$ cat src/rtl/fifo_frame_reader.sv
// fifo_frame_reader: pops a show-ahead FIFO and wraps the words into fixed-length frames on a
// valid/ready stream. Define FRAME_CHECKSUM_EN to append a checksum trailer word to every frame.
module fifo_frame_reader #(
  parameter int                    DATA_WIDTH     = 8,
  parameter int                    FRAME_LEN      = 16,
  parameter logic [DATA_WIDTH-1:0] HEADER_WORD    = 8'hA5,
  parameter logic [DATA_WIDTH-1:0] PAD_WORD       = 8'h00,
  parameter int                    TIMEOUT_CYCLES = 255
) (
  input  logic                  rdclk,
  input  logic                  clear,
  input  logic [DATA_WIDTH-1:0] q,
  input  logic                  rdempty,
  output logic                  rdreq,
  output logic [DATA_WIDTH-1:0] out_data,
  output logic                  out_valid,
  input  logic                  out_ready,
  output logic                  out_sof,
  output logic                  out_eof,
  output logic                  busy,
  output logic [15:0]           padded_frames
);

  localparam int                CNT_W    = $clog2(FRAME_LEN + 1);
  localparam int                TMO_W    = $clog2(TIMEOUT_CYCLES + 1);
  localparam logic [CNT_W-1:0]  LAST_IDX = CNT_W'(FRAME_LEN - 1);
  localparam logic [TMO_W-1:0]  TMO_LAST = TMO_W'(TIMEOUT_CYCLES - 1);

  // Each state names the word that will be loaded into the output register next.
  typedef enum logic [1:0] {
    IDLE,
    SEQ,
    PAY
`ifdef FRAME_CHECKSUM_EN
    , CSUM
`endif
  } state_t;

  state_t                  state, state_next;
  logic [DATA_WIDTH-1:0]   seq;
  logic [CNT_W-1:0]        pay_cnt;
  logic [TMO_W-1:0]        tmo;
  logic                    pad;
`ifdef FRAME_CHECKSUM_EN
  logic [DATA_WIDTH-1:0]   csum;
`endif

  logic                    ld;
  logic                    load;
  logic [DATA_WIDTH-1:0]   load_data;
  logic                    load_sof;
  logic                    load_eof;
  logic                    seq_load;
  logic                    word_load;
  logic                    starve;
  logic                    eof_xfer;

  assign ld       = !out_valid || out_ready;
  assign eof_xfer = out_valid && out_ready && out_eof;
  assign busy     = (state != IDLE);

  always_comb begin
    // NOTE: every signal driven here gets a default first, so no path can infer a latch.
    state_next = state;
    rdreq      = 1'b0;
    load       = 1'b0;
    load_data  = out_data;
    load_sof   = 1'b0;
    load_eof   = 1'b0;
    seq_load   = 1'b0;
    word_load  = 1'b0;
    starve     = 1'b0;
    case (state)
      IDLE: begin
        if (ld && !rdempty) begin
          load       = 1'b1;
          load_data  = HEADER_WORD;
          load_sof   = 1'b1;
          state_next = SEQ;
        end
      end
      SEQ: begin
        if (ld) begin
          load       = 1'b1;
          load_data  = seq;
          seq_load   = 1'b1;
          state_next = PAY;
        end
      end
      PAY: begin
        if (ld) begin
          if (pad) begin
            load      = 1'b1;
            load_data = PAD_WORD;
            word_load = 1'b1;
          end else if (!rdempty) begin
            load      = 1'b1;
            load_data = q;
            word_load = 1'b1;
            rdreq     = !clear;
          end else begin
            starve = 1'b1;
          end
          if (word_load && pay_cnt == LAST_IDX) begin
`ifdef FRAME_CHECKSUM_EN
            state_next = CSUM;
`else
            load_eof   = 1'b1;
            state_next = IDLE;
`endif
          end
        end
      end
`ifdef FRAME_CHECKSUM_EN
      CSUM: begin
        if (ld) begin
          load       = 1'b1;
          load_data  = csum;
          load_eof   = 1'b1;
          state_next = IDLE;
        end
      end
`endif
      default: state_next = IDLE;
    endcase
  end

  always_ff @(posedge rdclk) begin
    // NOTE: sequential state uses non-blocking assignments so every register sees pre-edge values.
    if (clear) begin
      state         <= IDLE;
      out_valid     <= 1'b0;
      out_data      <= '0;
      out_sof       <= 1'b0;
      out_eof       <= 1'b0;
      seq           <= '0;
      pay_cnt       <= '0;
      tmo           <= '0;
      pad           <= 1'b0;
      padded_frames <= '0;
`ifdef FRAME_CHECKSUM_EN
      csum          <= '0;
`endif
    end else begin
      state <= state_next;

      // A starved load slot empties the output register rather than repeating a word.
      if (ld) begin
        out_valid <= load;
        out_sof   <= load_sof;
        out_eof   <= load_eof;
        if (load) out_data <= load_data;
      end

      if (seq_load) begin
        pay_cnt <= '0;
        tmo     <= '0;
        pad     <= 1'b0;
`ifdef FRAME_CHECKSUM_EN
        csum    <= seq;
`endif
      end

      if (word_load) begin
        pay_cnt <= pay_cnt + 1'b1;
        tmo     <= '0;
`ifdef FRAME_CHECKSUM_EN
        csum    <= csum + load_data;
`endif
      end

      if (starve) begin
        tmo <= tmo + 1'b1;
        if (tmo == TMO_LAST) pad <= 1'b1;
      end

      // pad is still set here: the next frame's seq word cannot load before its header leaves.
      if (eof_xfer) begin
        seq <= seq + 1'b1;
        if (pad && padded_frames != 16'hFFFF) padded_frames <= padded_frames + 1'b1;
      end
    end
  end

endmodule
$ cat config.mk
export PLATFORM = ihp-sg13g2
export DESIGN_NAME = fifo_frame_reader
export DESIGN_NICKNAME = d
export VERILOG_FILES = /design/src/rtl/fifo_frame_reader.sv
export SDC_FILE = /design/constraint.sdc
export NUM_CORES = 1
export LEC_CHECK = 0
export CAP_MARGIN = 5
export CORE_ASPECT_RATIO = 1.4
export CORE_MARGIN = 20
export CORE_UTILIZATION = 50
export CTS_BUF_LIST = sg13g2_buf_8
export DETAILED_ROUTE_END_ITERATION = 12
export DONT_BUFFER_PORTS = 1
export HOLD_SLACK_MARGIN = 0.1
export PLACE_DENSITY = 0.73
export SYNTH_ARGS = -nofsm -noshare
export SYNTH_HDL_FRONTEND = slang
export SYNTH_SLANG_ARGS = --single-unit
$ cat constraint.sdc
create_clock -name rdclk -period 1.4 [get_ports rdclk]
set_clock_uncertainty 0.2 [all_clocks]
set_input_delay 0.07 -clock rdclk [delete_from_list [all_inputs] [get_ports rdclk]]
set_output_delay 0.07 -clock rdclk [all_outputs]
set_load 0.1 [all_outputs]
Word level (Yosys, flattened, before mapping)
Index checks and enable logic that the tools add are counted.
- flip-flop bits (word level): 51
- logic and storage cells: 80
- output and inout bits: 29
- equal/unequal tests: 10
- reduce and logical (&&, ||, !) cells: 17
- multiplexer cells: 39
- add/sub/neg operators: 4
- operator list (cell ; number):
    8-bit 2-to-1 mux ; 6
    1-bit 2-to-1 mux ; 24
    8-bit case mux with 3 select lines ; 1
    16-bit by 1-bit adder with 16-bit output, second input constant ; 1
    8-bit by 1-bit adder with 8-bit output, second input constant ; 2
    16-bit != test, second input constant ; 1
    5-bit 2-to-1 mux ; 2
    8-bit equality test, second input constant ; 1
    2-bit 2-to-1 mux ; 4
    2-bit != test, second input constant ; 4
    2-bit case mux with 3 select lines ; 1
    3-bit nonzero test ; 2
    5-bit by 1-bit adder with 5-bit output, second input constant ; 1
    5-bit by 4-bit equality test with 1-bit output, second input constant ; 1
    1-bit logical AND ; 5
    5-bit AND reduction ; 1
    4-bit AND reduction ; 1
    2-bit nonzero test ; 2
    1-bit zero test ; 3
    3-bit != test, second input constant ; 1
    1-bit case mux with 3 select lines ; 1
    2-bit by 1-bit equality test with 1-bit output, second input constant ; 1
    2-bit equality test, second input constant ; 1
    2-bit zero test ; 1
    other kinds (2) ; 2

Logic depth before layout (Yosys ltp)
Gate-level depths: netlist (run 1).
- depth after elaboration: 8
- mapped depth: 6
- gate-level depth less buffers: 4

Least setup slack after synthesis (run 1)
Ideal clock, no wire load.
- path kind: flip-flop to output port
- from: register out_valid
- to: output rdreq
- stages on the path, launching flop included: 4
- arrival time: 1.962 ns
- required time: 1.130 ns
- path slack: -0.832 ns
- cells stage by stage: dfrbpq_1 > nand2b_1 > nand2_1 > nor4_1
- longest elaborated chain between the ends: 4
- RTL lines (item ; line ; source):
    start, declared ; 16 ; output logic out_valid,
    start signal, assigned ; 149 ; out_valid <= load;
    1-bit zero test ; 58 ; assign ld = !out_valid || out_ready;
    1-bit logical OR ; 58 ;
    1-bit 2-to-1 mux ; 91 ; if (ld) begin
    1-bit 2-to-1 mux ; 73 ; case (state)
    end, declared ; 14 ; output logic rdreq,
No other way between the ends.

Worst setup path in the final report (run 1)
- from: register out_valid
- to: register seq[0]
- longest elaborated chain between the ends: 2
- RTL lines (item ; line ; source):
    1-bit logical AND (2 in series) ; 59 ; assign eof_xfer = out_valid && out_ready && out_eof;
    end signal, assigned ; 179 ; seq <= seq + 1'b1;
    end, declared ; 40 ; logic [DATA_WIDTH-1:0] seq;
No other way between the ends.
A chain may end at the register's enable or synchronous reset.

==> results of run 1 <==
routing by layer:
metal | vias to the layer above | global-route usage (%) | wire, microns
Metal1 | 1331 | - | -
Metal4 | 0 | 0 | 163
Metal2 | 1120 | 19.8 | 5710
Metal5 | - | 0 | 0
Metal3 | 36 | 8.91 | 3730
layout make-up:
type / instances / area (sq um) / share of cell area (%)
Sequential cell: 51 / 2530 / 40.5
Clock buffer: 9 / 212 / 3.39
Clock inverter: 7 / 38.1 / 0.608
Tie cell: 51 / 370 / 5.91
Inverter: 11 / 59.9 / 0.956
Timing Repair Buffer: 80 / 762 / 12.2
Multi-Input combinational cell: 228 / 2290 / 36.5
cell usage after synthesis (all sizes together):
cell,instances,area (sq um)
a21oi,25,227
a221oi,4,58.1
a22oi,7,75.9
and2,10,90.7
and3,3,38.1
and4,9,131
buf,11,81.6
dfrbpq,51,2500
inv,11,59.9
mux2,1,18.1
nand2,20,145
nand2b,13,118
nand3,22,200
nand3b,3,38.1
nand4,13,142
nor2,25,181
nor2b,11,99.8
nor3,14,127
nor4,5,65.3
o21ai,16,145
or2,5,45.4
or3,7,88.9
or4,2,29.0
tiehi,1,7.26
xnor2,6,87.1
xor2,7,102
path summary, 6_finish.rpt:
path	from	depth (start not counted)	to
hold reg to reg	out_data[5]	2	out_data[5]
setup / recovery	out_valid	6	seq[0]
hold / removal	clear	1	padded_frames[0]
setup reg to reg	out_valid	6	seq[0]
timing repair:
action / 4_1_cts / 5_1_grt
setup buffers: 0 / 16
hold buffers: 9 / 2
gates resized for setup: 4 / 11
endpoints found under the setup margin: 2 / 7
hold endpoints to repair: 45 / 37
pin swaps: 0 / 8
critical path: stages (launching register included):
cell,delay [ns]
dfrbpq_2,0.21
buf_1,0.08
buf_1,0.10
and3_1,0.17
xnor2_1,0.10
nor2_1,0.05
dlygate4sd3_1,0.38
cells by family (layout without fill, tap and decap cells):
family	Yosys count	count (layout)	synth area share [%]
other	1	51	0.148
AO/OA/AOI/OAI	52	52	10.3
XOR/XNOR	13	13	3.85
AND/OR/NAND/NOR	162	162	31.4
multiplexers	1	1	0.370
buffers and inverters	22	107	2.89
flip-flops	51	51	51.0
metrics by stage:
step | hold slack, ns | power, W
floorplan | -0.0201 | 0.00227
global placement | -0.0552 | 0.00232
detailed placement | -0.0555 | 0.00232
CTS | -0.246 | 0.00321
global route | -0.257 | 0.00330
finish | -0.253 | 0.00320
registers in the layout, indices dropped and copies added (netlist names):
register,cells
out_data,8
out_eof,1
out_sof,1
out_valid,1
pad,1
padded_frames,16
pay_cnt,5
seq,8
state,2
tmo,8
where the power goes:
group / total [W] / internal (W) / switching (W)
combinational: 0.000302 / 0.0000919 / 0.000210
clock: 0.000863 / 0.000488 / 0.000374
sequential: 0.00204 / 0.00202 / 0.0000179
==> impl_metrics.yaml, run 1 <==
timing:
  min_period_over_period_pct: 101
  slew_headroom_pct: 81.9
  finalHoldViolCount: 33
  final.setup.tns_ns: -0.0247
  slew_violations: 0
  holdWs_ns: -0.253
  worst_pin_slew_ns: 0.453
  drv_fanout: 0
  setup_slack_ns: -0.0133
  fin_crit_ns: 1.41
  fmax_mhz: 708
  rsz0062_at_grt: "yes"
  setup_violations: 3
pwr:
  p_leak_nw: 224
  power_density_mw_per_mm2: 511
  ir_worst_vdd_mv: 8.72
logic_synthesis:
  synthCells: 302
  ys_seq_elements: 51
  syn_avg_cell_area_sq_um: 16.2
  synth_cell_types: 28
  syn_area_sq_mm: 0.00490
  synth.yosys.warnings: 1
  seq_area_frac_synth_pct: 51.0
place:
  pre_cts_ws_ns: 0.00401
  gp_congestion: 0.540
  numPortBuffers: 0
  place_inst: 394
  post_dp_cell_area_sq_mm: 0.00564
  hpwl_microns: 6850
cts:
  cts.htree.levels: 3
  insertion_delay_ns: 0.18
  cts_made_buffers: 9
  cts.clk_slew.worst_paths_ns: 0.03
  cts_tree: "built"
  cts_sinks: 51
  clock_path_buffers: 2
  cts.root.buffer_cell: "buf_8"
run:
  max_cap_viol_count: 0
floorplanning:
  die_h_microns: 157
  initial_core_util_pct: 52.0
  ios: 41
  rows: 30
  dieWidth_microns: 124
  coreArea_sq_mm: 0.00942
  n_tap_cell: 0
  dieArea_sq_mm: 0.0194
routing:
  drc: 0
  wire_per_inst_microns: 22.0
  routed-via-count: 2487
  totalWireLength_microns: 9610
  drt-pass1-iter-count: 4
  drt_iter0_drc: 122
  drtAntennaViolNets: 0
  avgViaCountPerCell: 5.69
outcome:
  violations: "negative hold slack, negative setup slack"
  status: "finished with violations"
grt:
  grt_first_pass_wirelength_microns: 14700
  grt_antenna_before_repair: 0
  grt_pass1_vias: 2400
  grt_overflow: 0
  grt.total_usage_pct: 6.78
  grt_max_degree: 41
worst_setup_path:
  critPathRequiredTime_ns: 1.26
  worstSetupPathType: "reg2reg"
  cp-end-kind: "register"
  cp_max_fo: 6
  start_kind: "register"
  reg2reg_slack_ns: -0.01
  critPathArrivalTime_ns: 1.27
finish:
  area_growth_pct: 27.9
  fin_nets: 444
  n_antenna_cell: 0
  final_area_sq_mm: 0.00626
  final_util_pct: 66.5
  fin_cells: 437
  layout_commonest_cell: "buf_1"
  n_fill_cell: 494
  drive_above_1_share_pct: 11.9
  final_cell_mix: "buf_1, tiehi, dfrbpq_1"
min_path:
  min-delay-path-class: "in2reg"
(Power assumes the default switching activity.)
==> run 2, diff against run 1 <==
--- a/config.mk
+++ b/config.mk
@@ -9,7 +9,6 @@
 export CORE_ASPECT_RATIO = 1.4
 export CORE_MARGIN = 20
 export CORE_UTILIZATION = 50
-export CTS_BUF_LIST = sg13g2_buf_8
 export DETAILED_ROUTE_END_ITERATION = 12
 export DONT_BUFFER_PORTS = 1
 export HOLD_SLACK_MARGIN = 0.1
==> run 2 against run 1 <==
  * The run ends with negative hold slack unresolved
  * Core utilization is 1.2 points lower
  * Global-route usage decreased by 0.063 points
  * Via count down 1.6%
  * Critical endpoint is now padded_frames[14]
==> impl_metrics.yaml, run 2 (synthesized netlist as in run 1, its figures left out) <==
outcome:
  status: "finished with violations"
  violations: "negative hold slack"
timing:
  fin_crit_ns: 1.38
  setup_slack_ns: 0.0157
  drv_fanout: 0
  slew_violations: 0
  slew_headroom_pct: 81.9
  holdWs_ns: -0.316
  rsz0062_at_grt: "yes"
  finalHoldViolCount: 35
  final.setup.tns_ns: 0
  min_period_over_period_pct: 98.9
  fmax_mhz: 722
  worst_pin_slew_ns: 0.454
  setup_violations: 0
finish:
  fin_nets: 442
  largest_reg_flops: 16
  final_util_pct: 65.3
  area_growth_pct: 25.6
  top_register: "padded_frames"
  fin_cells: 435
  layout_commonest_cell: "buf_1"
  drive_above_1_share_pct: 12.0
  final_cell_mix: "buf_1, tiehi, dfrbpq_1"
  n_fill_cell: 506
  n_antenna_cell: 0
place:
  pre_cts_ws_ns: 0.00401
  numPortBuffers: 0
  place_inst: 394
  gp_congestion: 0.540
  hpwl_microns: 6850
worst_setup_path:
  worstSetupPathType: "reg2reg"
  cp_max_fo: 6
  critPathArrivalTime_ns: 1.27
  cp_slowest_stage_delay_ns: 0.22
  path_delay_family: "simple AND/OR/NAND/NOR gates"
  worstPathCellList: "nand4_1 -> buf_2 -> nor4_2 -> buf_4 -> nand3_1 -> a221oi_1"
  path_buf_inv: 2
  startpoint: "out_valid"
  start_kind: "register"
  timing.rr.start: "out_valid"
  crit_path_top_delay_cell: "dfrbpq_2"
  critPathRequiredTime_ns: 1.29
  cp-end-kind: "register"
routing:
  drtAntennaViolNets: 0
  totalWireLength_microns: 9380
  routed-via-count: 2447
  drt_iter0_drc: 119
  drc: 0
  wire_per_inst_microns: 21.6
  drt-pass1-iter-count: 4
  avgViaCountPerCell: 5.63
min_path:
  hp-start: "clear"
  min-delay-path-class: "in2reg"
floorplanning:
  dieWidth_microns: 124
  dieArea_sq_mm: 0.0194
  ios: 41
  n_tap_cell: 0
  initial_core_util_pct: 52.0
  rows: 30
  coreArea_sq_mm: 0.00942
  die_h_microns: 157
cts:
  insertion_delay_ns: 0.24
  cts_sinks: 51
  clock_path_buffers: 2
  cts.root.buffer_cell: "buf_4"
  cts.htree.levels: 3
  cts.hold.buffers_added: 10
  cts.clk_slew.worst_paths_ns: 0.05
  cts_made_buffers: 9
  cts_tree: "built"
grt:
  grt.total_usage_pct: 6.71
  grt_antenna_before_repair: 0
  grt_first_pass_wirelength_microns: 14700
  grt_max_degree: 41
  grt_pass1_vias: 2418
  grt_overflow: 0
pwr:
  total_power_w: 0.00292
  ir_worst_vdd_mv: 4.43
  p_leak_nw: 226
  power_density_mw_per_mm2: 475
run:
  max_cap_viol_count: 0
==> run 2: cell count changes in the layout (fill, tap and decap cells not counted) <==
cell,previous run,this run
buf_8,11,2
buf_4,4,12
nand2b_2,1,0
inv_1,18,16
dlygate4sd3_1,11,10
buf_2,11,12
nand2b_1,12,13
dfrbpq_1,31,30
dfrbpq_2,20,21
buf_1,52,53
==> run 2: repair_timing <==
| action | 4_1_cts | 5_1_grt |
|---|---|---|
| setup endpoints to repair | 2 | 12 |
| resized for setup | 6 | 7 |
| pin swaps | 1 | 5 |
| setup buffers | 1 | 14 |
| hold endpoints to repair | 52 | 42 |
==> run 2: layout make-up <==
cell class / instances / area, sq um / share of cell area, %
clock buffer: 11 / 145 / 2.36
clock inverter: 5 / 27.2 / 0.442
inverter: 11 / 59.9 / 0.973
multi-input combinational: 228 / 2280 / 37.1
sequential: 51 / 2540 / 41.2
tie: 51 / 370 / 6.02
timing repair buffer: 78 / 733 / 11.9
==> run 2: path summary, 6_finish.rpt <==
| path | endpoint | slack [ns] | cells past startpoint |
|---|---|---|---|
| max reg2reg | padded_frames[14] | 0.02 | 6 |
| max | padded_frames[14] | 0.02 | 6 |
| min | out_data[0] | -0.32 | 1 |
| min reg2reg | out_data[5] | 0.10 | 2 |
==> run 2: stage by stage <==
step | hold WS [ns] | area, sq um
2_1_floorplan | -0.0201 | 5310
3_3_place_gp | -0.0552 | 5640
3_5_place_dp | -0.0555 | 5640
4_1_cts | -0.314 | 6010
5_1_grt | -0.330 | 6150
6_report | -0.316 | 6150
==> run 2: report_power, final <==
part / total [W] / switching [W] / internal (W)
Clock: 0.000594 / 0.000330 / 0.000264
Combinational: 0.000300 / 0.000209 / 0.0000912
Sequential: 0.00203 / 0.0000179 / 0.00201
Total: 0.00292 / 0.000556 / 0.00236
==> run 2: per-layer routing <==
metal,vias up,track usage (%),wire length (microns)
Metal1,1327,-,-
Metal2,1091,19.0,5560
Metal3,29,9.23,3700
Metal4,0,0,121
Metal5,-,0,0
==> run 3, diff against run 2 <==
--- a/config.mk
+++ b/config.mk
@@ -11,7 +11,7 @@
 export CORE_UTILIZATION = 50
 export DETAILED_ROUTE_END_ITERATION = 12
 export DONT_BUFFER_PORTS = 1
-export HOLD_SLACK_MARGIN = 0.1
+export HOLD_SLACK_MARGIN = 0.06
 export PLACE_DENSITY = 0.73
 export SYNTH_ARGS = -nofsm -noshare
 export SYNTH_HDL_FRONTEND = slang
==> run 3 against run 2 <==
  * The flow finishes with violations (negative hold slack, negative setup slack)
  * Clock power is essentially flat
  * Worst setup slack lost 0.016 ns
  * Critical path depth is the same
  * Flip-flop and latch count is the same
  * Cell count grew 0.69%
  * Global-route usage is essentially flat
  * Combinational power is essentially flat
  * Largest cell class unchanged
  * Largest power group unchanged
==> impl_metrics.yaml, run 3 (synthesized netlist as in run 1, its figures left out) <==
run:
  max_cap_viol_count: 0
finish:
  seq_area_sq_mm: 0.00253
  multi_input_area_sq_mm: 0.00228
  n_fill_cell: 503
  drive_above_1_share_pct: 11.6
  n_antenna_cell: 0
  largest_reg_flops: 16
  top_register: "padded_frames"
  area_growth_pct: 26.1
  layout_commonest_cell: "buf_1"
  final_cell_mix: "buf_1, tiehi, dfrbpq_1"
  fin_nets: 445
grt:
  grt_pass1_vias: 2423
  grt_overflow: 0
  grt_first_pass_wirelength_microns: 14700
  grt_antenna_before_repair: 0
  grt.total_usage_pct: 6.70
  grt_max_degree: 41
place:
  gp_congestion: 0.540
  numPortBuffers: 0
  hpwl_microns: 6850
routing:
  wire_per_inst_microns: 21.5
  avgViaCountPerCell: 5.68
  wl_metal4_microns: 261
  metal3_length_microns: 3670
  routed-via-count: 2488
  totalWireLength_microns: 9420
  drc: 0
  wl_metal2_microns: 5490
  drtAntennaViolNets: 0
  drt_iter0_drc: 122
  drt-pass1-iter-count: 4
outcome:
  status: "finished with violations"
  violations: "negative hold slack, negative setup slack"
cts:
  cts_made_buffers: 9
  cts.root.buffer_cell: "buf_4"
  insertion_delay_ns: 0.24
  cts_sinks: 51
  cts.htree.levels: 3
  clock_path_buffers: 2
  cts.clk_slew.worst_paths_ns: 0.05
  cts.hold.buffers_added: 11
  cts_tree: "built"
worst_setup_path:
  crit_top_cell: "buf_1"
  start_kind: "register"
  crit_path_top_delay_cell: "dlygate4sd3_1"
  critPathArrivalTime_ns: 1.33
  cp_max_fo: 6
  cp_slowest_stage_delay_ns: 0.38
  cp-end-kind: "register"
  worstPathCellList: "buf_1 -> buf_1 -> and3_2 -> xnor2_1 -> nor2_1 -> dlygate4sd3_1"
  path_buf_inv: 3
  critPathRequiredTime_ns: 1.33
  worstSetupPathType: "reg2reg"
  path_delay_family: "buffers and inverters"
timing:
  min_period_over_period_pct: 100
  setup_slack_ns: -0.0000903
  worst_pin_slew_ns: 0.455
  final.setup.tns_ns: -0.0000903
  fin_crit_ns: 1.40
  fmax_mhz: 714
  finalHoldViolCount: 35
  slew_headroom_pct: 81.9
  holdWs_ns: -0.318
  slew_violations: 0
  drv_fanout: 0
  rsz0062_at_grt: "yes"
  setup_violations: 1
floorplanning:
  dieWidth_microns: 124
  die_h_microns: 157
  n_tap_cell: 0
  coreArea_sq_mm: 0.00942
  rows: 30
  dieArea_sq_mm: 0.0194
  initial_core_util_pct: 52.0
  ios: 41
pwr:
  total_power_w: 0.00292
  power_density_mw_per_mm2: 473
  ir_worst_vdd_mv: 4.25
  p_leak_nw: 225
min_path:
  min-delay-path-class: "in2reg"
-- run 3: changes by cell type in the layout (fill, tap and decap cells not counted), sizes merged --
cell         delta
buf             +2
dlygate4sd3     +1
-- run 3: repair_timing --
item                                    CTS  global route
hold endpoints to repair                 45            37
gates resized for setup                   6             6
endpoints found under the setup margin    2            10
setup buffers                             1            16
cloned                                    0             0
pin swaps                                 1             8
-- run 3: cell type report --
type | instances | area share [%]
clock inverter | 5 | 0.440
inverter | 11 | 0.969
sequential | 51 | 41.0
multi-input combinational | 228 | 36.9
clock buffer | 11 | 2.35
timing repair buffer | 81 | 12.3
tie | 51 | 5.99
-- run 3: path summary, 6_finish.rpt --
kind / start / endpoint / slack, ns / cells after the start
worst max register to register: out_valid / seq[0] / -0.00009 / 6
worst max-delay path: out_valid / seq[0] / -0.00009 / 6
worst min-delay path: clear / pay_cnt[4] / -0.32 / 1
worst min register to register: out_data[5] / out_data[5] / 0.10 / 2
-- run 3: power by group --
part	internal, W	switching [W]	total (W)
logic	0.0000920	0.000208	0.000301
clock network	0.000264	0.000330	0.000593
registers	0.00201	0.0000177	0.00203
total	0.00237	0.000556	0.00292
-- run 3: metal layers --
layer,vias up,track usage [%],part of all wire (%)
Metal1,1335,-,-
Metal2,1100,19.4,58
Metal3,53,8.93,39
Metal4,0,0,2.8
Metal5,-,0,0
-- run 3: metrics by stage --
step           hold WS [ns]  setup slack, ns  instance area [sq um]  instances  utilization (%)
6_report             -0.318       -0.0000903                   6180        438             65.6
2_1_floorplan       -0.0201           -0.141                   5310        352                -
3_5_place_dp        -0.0555          0.00401                   5640        394             59.9
5_1_grt              -0.328          -0.0870                   6180        438             65.6
4_1_cts              -0.314          0.00618                   6030        422             64.0
3_3_place_gp        -0.0552           0.0213                   5640        394             59.9
